**config.mk**
```make
export PLATFORM = ihp-sg13g2
export DESIGN_NAME = winner_queue_flat
export DESIGN_NICKNAME = d
export VERILOG_FILES = /design/src/rtl/winner_queue_if.sv /design/src/rtl/winner_queue.sv /design/src/flat_wrapper.sv
export SDC_FILE = /design/constraint.sdc
export NUM_CORES = 1
export LEC_CHECK = 0
export BUFFER_PORTS_ARGS = -buffer_cell sg13g2_buf_2
export CAP_MARGIN = 30
export CORE_UTILIZATION = 35
export DETAILED_ROUTE_END_ITERATION = 12
export PLACE_DENSITY_LB_ADDON = 0.12
export RECOVER_POWER = 50
export SLEW_MARGIN = 20
export SYNTH_ARGS = -nofsm -noshare
export SYNTH_HDL_FRONTEND = slang
export SYNTH_SLANG_ARGS = --single-unit
```
**constraint.sdc**
```tcl
create_clock -name clk -period 1.1 [get_ports clk]
set_input_delay 0.22 -clock clk [delete_from_list [all_inputs] [get_ports clk]]
set_output_delay 0.22 -clock clk [all_outputs]
set_load 0.05 [all_outputs]
```
**src/rtl/winner_queue_if.sv**
```systemverilog
// Winner input channel and head-of-queue output channel between the aggregator,
// the queue and the consumer.
interface winner_queue_if #(
  parameter int KEY_WIDTH  = 6,
  parameter int DATA_WIDTH = 16
);
  logic                  winner_vld;
  logic [KEY_WIDTH-1:0]  winner_key;
  logic [DATA_WIDTH-1:0] winner_data;
  logic                  out_vld;
  logic [KEY_WIDTH-1:0]  out_key;
  logic [DATA_WIDTH-1:0] out_data;
  logic                  out_rdy;

  // master: aggregator/consumer side; slave: the queue itself
  modport master (
    output winner_vld, winner_key, winner_data, out_rdy,
    input  out_vld, out_key, out_data
  );
  modport slave (
    input  winner_vld, winner_key, winner_data, out_rdy,
    output out_vld, out_key, out_data
  );
endinterface

```
**src/rtl/winner_queue.sv**
```systemverilog
// First-word-fall-through buffer for aggregator winners, with drop counting
// because the aggregator cannot be back-pressured.
module winner_queue #(
  parameter int KEY_WIDTH  = 6,
  parameter int DATA_WIDTH = 16,
  parameter int DEPTH      = 4,
  parameter int AF_LEVEL   = 3,
  parameter int CNT_WIDTH  = 8
) (
  input  logic                         clk,
  input  logic                         rst,
  winner_queue_if.slave                wq,
  output logic [$clog2(DEPTH+1)-1:0]   level,
  output logic                         almost_full,
  output logic                         overflow,
  output logic [CNT_WIDTH-1:0]         drop_cnt,
  input  logic                         clr_stat
);
  localparam int PTR_W = $clog2(DEPTH);
  localparam int LVL_W = $clog2(DEPTH+1);

  logic [KEY_WIDTH-1:0]  key_mem_q  [DEPTH];
  logic [DATA_WIDTH-1:0] data_mem_q [DEPTH];

  logic [PTR_W-1:0]     wr_ptr_q, wr_ptr_d;
  logic [PTR_W-1:0]     rd_ptr_q, rd_ptr_d;
  logic [LVL_W-1:0]     level_q, level_d;
  logic                 overflow_q, overflow_d;
  logic [CNT_WIDTH-1:0] drop_cnt_q, drop_cnt_d;

  logic not_empty, full, pop, push, drop;

  assign not_empty = (level_q != '0);
  assign full      = (level_q == LVL_W'(DEPTH));
  assign pop       = not_empty & wq.out_rdy;
  // a pop in the same cycle frees the slot, so a full queue still accepts
  assign push      = wq.winner_vld & (~full | pop);
  assign drop      = wq.winner_vld & full & ~pop;

  always_comb begin
    wr_ptr_d   = wr_ptr_q;
    rd_ptr_d   = rd_ptr_q;
    level_d    = level_q;
    overflow_d = overflow_q;
    drop_cnt_d = drop_cnt_q;

    if (push) wr_ptr_d = wr_ptr_q + PTR_W'(1);
    if (pop)  rd_ptr_d = rd_ptr_q + PTR_W'(1);

    case ({push, pop})
      2'b10:   level_d = level_q + LVL_W'(1);
      2'b01:   level_d = level_q - LVL_W'(1);
      default: level_d = level_q;
    endcase

    // clear first so a drop in the clearing cycle is still recorded
    if (clr_stat) begin
      overflow_d = 1'b0;
      drop_cnt_d = '0;
    end
    if (drop) begin
      overflow_d = 1'b1;
      if (drop_cnt_d != '1) drop_cnt_d = drop_cnt_d + CNT_WIDTH'(1);
    end
  end

  always_ff @(posedge clk) begin
    if (rst) begin
      wr_ptr_q   <= '0;
      rd_ptr_q   <= '0;
      level_q    <= '0;
      overflow_q <= 1'b0;
      drop_cnt_q <= '0;
    end else begin
      wr_ptr_q   <= wr_ptr_d;
      rd_ptr_q   <= rd_ptr_d;
      level_q    <= level_d;
      overflow_q <= overflow_d;
      drop_cnt_q <= drop_cnt_d;
    end
  end

  // storage is not reset; reads are masked while empty
  always_ff @(posedge clk) begin
    if (!rst && push) begin
      key_mem_q[wr_ptr_q]  <= wq.winner_key;
      data_mem_q[wr_ptr_q] <= wq.winner_data;
    end
  end

  assign wq.out_vld   = not_empty;
  assign wq.out_key   = not_empty ? key_mem_q[rd_ptr_q]  : '0;
  assign wq.out_data  = not_empty ? data_mem_q[rd_ptr_q] : '0;
  assign level        = level_q;
  assign almost_full  = (level_q >= LVL_W'(AF_LEVEL));
  assign overflow     = overflow_q;
  assign drop_cnt     = drop_cnt_q;
endmodule

```
**src/flat_wrapper.sv**
```systemverilog
// flat-port wrapper written by rule: the top's interface ports become plain ports
module winner_queue_flat 
#(
  parameter int KEY_WIDTH  = 6,
  parameter int DATA_WIDTH = 16,
  parameter int DEPTH      = 4,
  parameter int AF_LEVEL   = 3,
  parameter int CNT_WIDTH  = 8
)
  (clk, rst, level, almost_full, overflow, drop_cnt, clr_stat, wq_winner_vld, wq_winner_key, wq_winner_data, wq_out_rdy, wq_out_vld, wq_out_key, wq_out_data);
  winner_queue_if #(.KEY_WIDTH(KEY_WIDTH), .DATA_WIDTH(DATA_WIDTH)) wq_i ();
  input  logic clk;
  input  logic rst;
  output logic [$clog2(DEPTH+1)-1:0] level;
  output logic almost_full;
  output logic overflow;
  output logic [CNT_WIDTH-1:0] drop_cnt;
  input  logic clr_stat;
  input wire logic [$bits(wq_i.winner_vld)-1:0] wq_winner_vld;
  input wire logic [$bits(wq_i.winner_key)-1:0] wq_winner_key;
  input wire logic [$bits(wq_i.winner_data)-1:0] wq_winner_data;
  input wire logic [$bits(wq_i.out_rdy)-1:0] wq_out_rdy;
  output wire logic [$bits(wq_i.out_vld)-1:0] wq_out_vld;
  output wire logic [$bits(wq_i.out_key)-1:0] wq_out_key;
  output wire logic [$bits(wq_i.out_data)-1:0] wq_out_data;
  assign wq_i.winner_vld = wq_winner_vld;
  assign wq_i.winner_key = wq_winner_key;
  assign wq_i.winner_data = wq_winner_data;
  assign wq_i.out_rdy = wq_out_rdy;
  assign wq_out_vld = wq_i.out_vld;
  assign wq_out_key = wq_i.out_key;
  assign wq_out_data = wq_i.out_data;
  winner_queue #(.KEY_WIDTH(KEY_WIDTH), .DATA_WIDTH(DATA_WIDTH), .DEPTH(DEPTH), .AF_LEVEL(AF_LEVEL), .CNT_WIDTH(CNT_WIDTH)) u_core (.clk(clk), .rst(rst), .wq(wq_i), .level(level), .almost_full(almost_full), .overflow(overflow), .drop_cnt(drop_cnt), .clr_stat(clr_stat));
endmodule
```
==> flow_summary.yaml <==
status:
  run_status: "finished with violations"
  violations: "fanout limit, setup timing"
clock_network:
  clkTransAtPathRegs_ns: 0.03
  root_buffer: "sg13g2_buf_8"
  cts_tree: "done"
  worst_skew_pair.late_latency_ns: 0.30
  cts-hold-fix-buffers: 0
  cts_max_path_buffers: 2
  cts.sink_count: 106
  cts_buffers: 17
  htree_num_levels: 4
critical_path:
  crit_fanout: 8
  critical_path.reg2reg.startpoint: "u_core.level[0]$_SDFFE_PP0P_"
  critical_path.startpoint_type: "flip-flop"
  crit_path_cell_trace: "buf_8 > mux4_1 > and2_1 > buf_4"
  crit-reg2reg-capture: "u_core.data_mem_q[1][15]$_DFFE_PP_"
  crit_arrival_ns: 1.10
  worst-r2r-cell-count: 7
  critical_path.endpoint_type: "output port"
  required_time_of_the_worst_setup_path_ns: 0.88
  criticalPathCategory: "flip-flop to output port"
  slowest_delay_ns: 0.24
  crit_path_top_delay_cell: "sg13g2_mux4_1"
  r2r_setup_slack_ns: -0.10
route:
  drc: 0
  ant_nets: 0
  num_vias: 3157
  drt-wirelength-per-cell_microns: 26.88
  first_iter_violations: 81
  avgViaCountPerCell: 5.462
  finalWirelength_microns: 15540
  drt_pre_antenna_iters: 4
die:
  dieArea_sq_mm: 0.03879
  die_height_microns: 196.9
  tap_cells: 0
  core_sq_mm: 0.02560
  starting_density: 0.3585
  row_count: 42
  ios: 63
  floorplan.die.width_microns: 196.9
synthesis:
  post_synth.cell_area_avg_sq_um: 25.57
  yosys.cell_types.count: 32
  post-synth-top-count-cell: "sg13g2_dfrbpq_1"
  syn-cell-area_sq_mm: 0.009179
  syn-instance-count: 359
  synth-seq-area-share: 0.5657
  synth_top_cells_by_area: "sg13g2_dfrbpq_1 (57%), sg13g2_mux2_1 (17%), sg13g2_mux4_1 (9.1%)"
  synth-warning-count: 1
  netlist_top_cells_count: "sg13g2_dfrbpq_1 (106), sg13g2_mux2_1 (88), sg13g2_and2_1 (23)"
  synth_top_area_frac: 0.5657
  yosys_register_bits: 106
  netlist.top_cell.by_area: "sg13g2_dfrbpq_1"
  synth_flop_cell: "sg13g2_dfrbpq_1"
sta:
  finalHoldViolations: 0
  maxSlewHeadroom: 0.8796
  max_clock_freq_ghz: 0.7597
  timing_worst_slew_pin_value_ns: 0.3019
  fin_ws_ns: -0.2164
  fin_skew_ns: 0.002426
  drv_slew: 0
  post-route-min-period_ns: 1.316
  setup-violations-final: 55
  fanout_violations: 1
  layout_worst_path_cycle_share: 1.197
  rsz0062_at_grt: "true"
global_routing:
  grt_first_pass_wirelength_microns: 24230
  grt_max_degree: 17
  groute.usage.overall: 0.05600
  grt-ovfl-total: 0
  initial_antenna_violation_count: 0
  first_global_vias: 3492
cells_and_area:
  area_of_the_multi_input_gates_sq_mm: 0.003549
  seqCellArea_sq_mm: 0.005200
  layout.filler_cells: 1459
  final_cell_count_no_fill: 578
  ratio_of_cells_with_drive_above_1_in_the_final_layout: 0.2388
  area.growth.synth_to_final_pct: 29.61
  design.final.nets: 592
  diodes_inserted: 0
  post-route-cell-area_sq_mm: 0.01190
worst_hold_path:
  hold_class: "input port to flip-flop"
  holdCritStartpoint: "wq_winner_key[2]"
  worstHoldEndpoint: "u_core.key_mem_q[0][2]$_DFFE_PP_"
  worstHoldPathCells: 2
placement:
  placedCellCount: 543
  pre_cts_ws_ns: -0.08560
  last_weighted_congestion_value_of_the_routability_driven_placer: 0.4789
  post-dp-hpwl_microns: 11740
  port-buffer-count: 62
  placedInstanceArea_sq_mm: 0.01079
power:
  sequentialPowerShare: 0.578
  power_per_cell_area_mw_per_mm2: 952.8
  power.combinational.fraction: 0.120
  p_sw_frac: 0.1711
  p_clk_frac: 0.303
  vdd.ir_drop.worst_mv: 7.397
  switchingPower_w: 0.001939
  power.static_leakage_nw: 944.5
  internal_power_component_w: 0.009396
run:
  number_of_max_capacitance_violations_reported: 0
## critical path: cells and delay by family, from the launching register on
family	cells	cell delay, ns
multiplexers	1	0.24
buffers and inverters	2	0.23
flip-flops	1	0.22
AND/OR/NAND/NOR	1	0.10
## logic make-up after synthesis
kind of cell           after synthesis  synth area share
XOR/XNOR                             3          0.004744
flip-flops                         106            0.5657
buffers and inverters               35           0.04961
AO/OA/AOI/OAI                       23           0.02411
other                                1         0.0007907
multiplexers                       110            0.2653
AND/OR/NAND/NOR                     81           0.08974
## power by group through the flow
stage | registers [W] | clock network [W] | logic [W]
floorplan | 0.00649 | 0 | 0.00106
CTS | 0.00656 | 0.00351 | 0.00136
global route | 0.00661 | 0.00365 | 0.00146
global placement | 0.00658 | 0 | 0.00129
finish | 0.00655 | 0.00343 | 0.00136
detailed placement | 0.00660 | 0 | 0.00130
## sequential cells by signal, indices dropped and copies added (netlist names), named ones only
register / cells
u_core.level: 3
u_core.key_mem_q: 24
u_core.overflow: 1
u_core.wr_ptr_q: 2
u_core.rd_ptr_q: 2
u_core.data_mem_q: 64
u_core.drop_cnt: 8
## per-layer routing
metal   GRT usage  vias up  wire length, microns
Metal5          0        -                     0
Metal4  0.0001143        0                    72
Metal3    0.09091       23                  6973
Metal2     0.1378     1411                  8493
Metal1          -     1723                     -
## metrics by stage
stage | hold slack (ns) | util | setup TNS (ns) | power [W]
after floorplan | 0.2985 | - | -11.38 | 0.007552
after global placement | 0.3043 | 0.4215 | -3.262 | 0.007870
after detailed placement | 0.3040 | 0.4215 | -3.246 | 0.007903
after CTS | 0.1072 | 0.4633 | -5.081 | 0.01144
after global routing | 0.1065 | 0.4646 | -14.19 | 0.01172
final | 0.1352 | 0.4646 | -5.980 | 0.01134
## cell type report
| class | instances | share of cell area |
|---|---|---|
| inverter | 7 | 0.003203 |
| timing repair buffer | 110 | 0.1255 |
| multi-input combinational | 217 | 0.2983 |
| tie | 106 | 0.06466 |
| clock buffer | 26 | 0.06848 |
| sequential | 106 | 0.4371 |
| clock inverter | 6 | 0.002745 |
## how the worst max path moves through the flow
stage | cells after the start | startpoint | endpoint
after floorplan | 6 | u_core.level[0]$_SDFFE_PP0P_ | u_core.data_mem_q[1][10]$_DFFE_PP_
after CTS | 4 | flip-flop | wq_out_key[5]
after global placement | 6 | rst | u_core.data_mem_q[2][13]$_DFFE_PP_
final | 4 | flip-flop | wq_out_key[5]
after global routing | 4 | flip-flop | wq_out_key[5]
after detailed placement | 5 | rst | u_core.data_mem_q[0][10]$_DFFE_PP_
## cell usage in the layout (no fill, tap or decap), types with 2 or more instances in the layout
cell	netlist	final
sg13g2_nand3_1	4	4
sg13g2_xor2_1	3	3
sg13g2_nor3_1	9	8
sg13g2_buf_2	4	36
sg13g2_dfrbpq_1	106	102
sg13g2_nor4_1	2	3
sg13g2_buf_4	0	32
sg13g2_buf_16	2	20
sg13g2_and2_2	0	19
sg13g2_nand2_1	7	7
sg13g2_a21oi_1	10	10
sg13g2_or2_1	2	2
sg13g2_dfrbpq_2	0	4
sg13g2_inv_1	7	13
sg13g2_nand2b_1	4	5
sg13g2_buf_8	8	16
sg13g2_nor3_2	3	4
sg13g2_and4_1	2	2
sg13g2_or3_2	4	4
sg13g2_mux4_1	22	22
sg13g2_nor2_1	11	11
sg13g2_tiehi	1	106
sg13g2_and2_1	23	4
sg13g2_o21ai_1	9	9
sg13g2_nand3b_1	3	3
sg13g2_nor4_2	3	2
sg13g2_a22oi_1	2	2
sg13g2_buf_1	14	32
sg13g2_mux2_1	88	88
## timing repair
| item | in CTS | in global routing |
|---|---|---|
| endpoints found under the setup margin | 45 | 95 |
| pin swaps | 0 | 1 |
| setup buffers | 1 | 2 |
| resized for setup | 37 | 12 |
No activity file was read; power rests on OpenSTA's default activity.
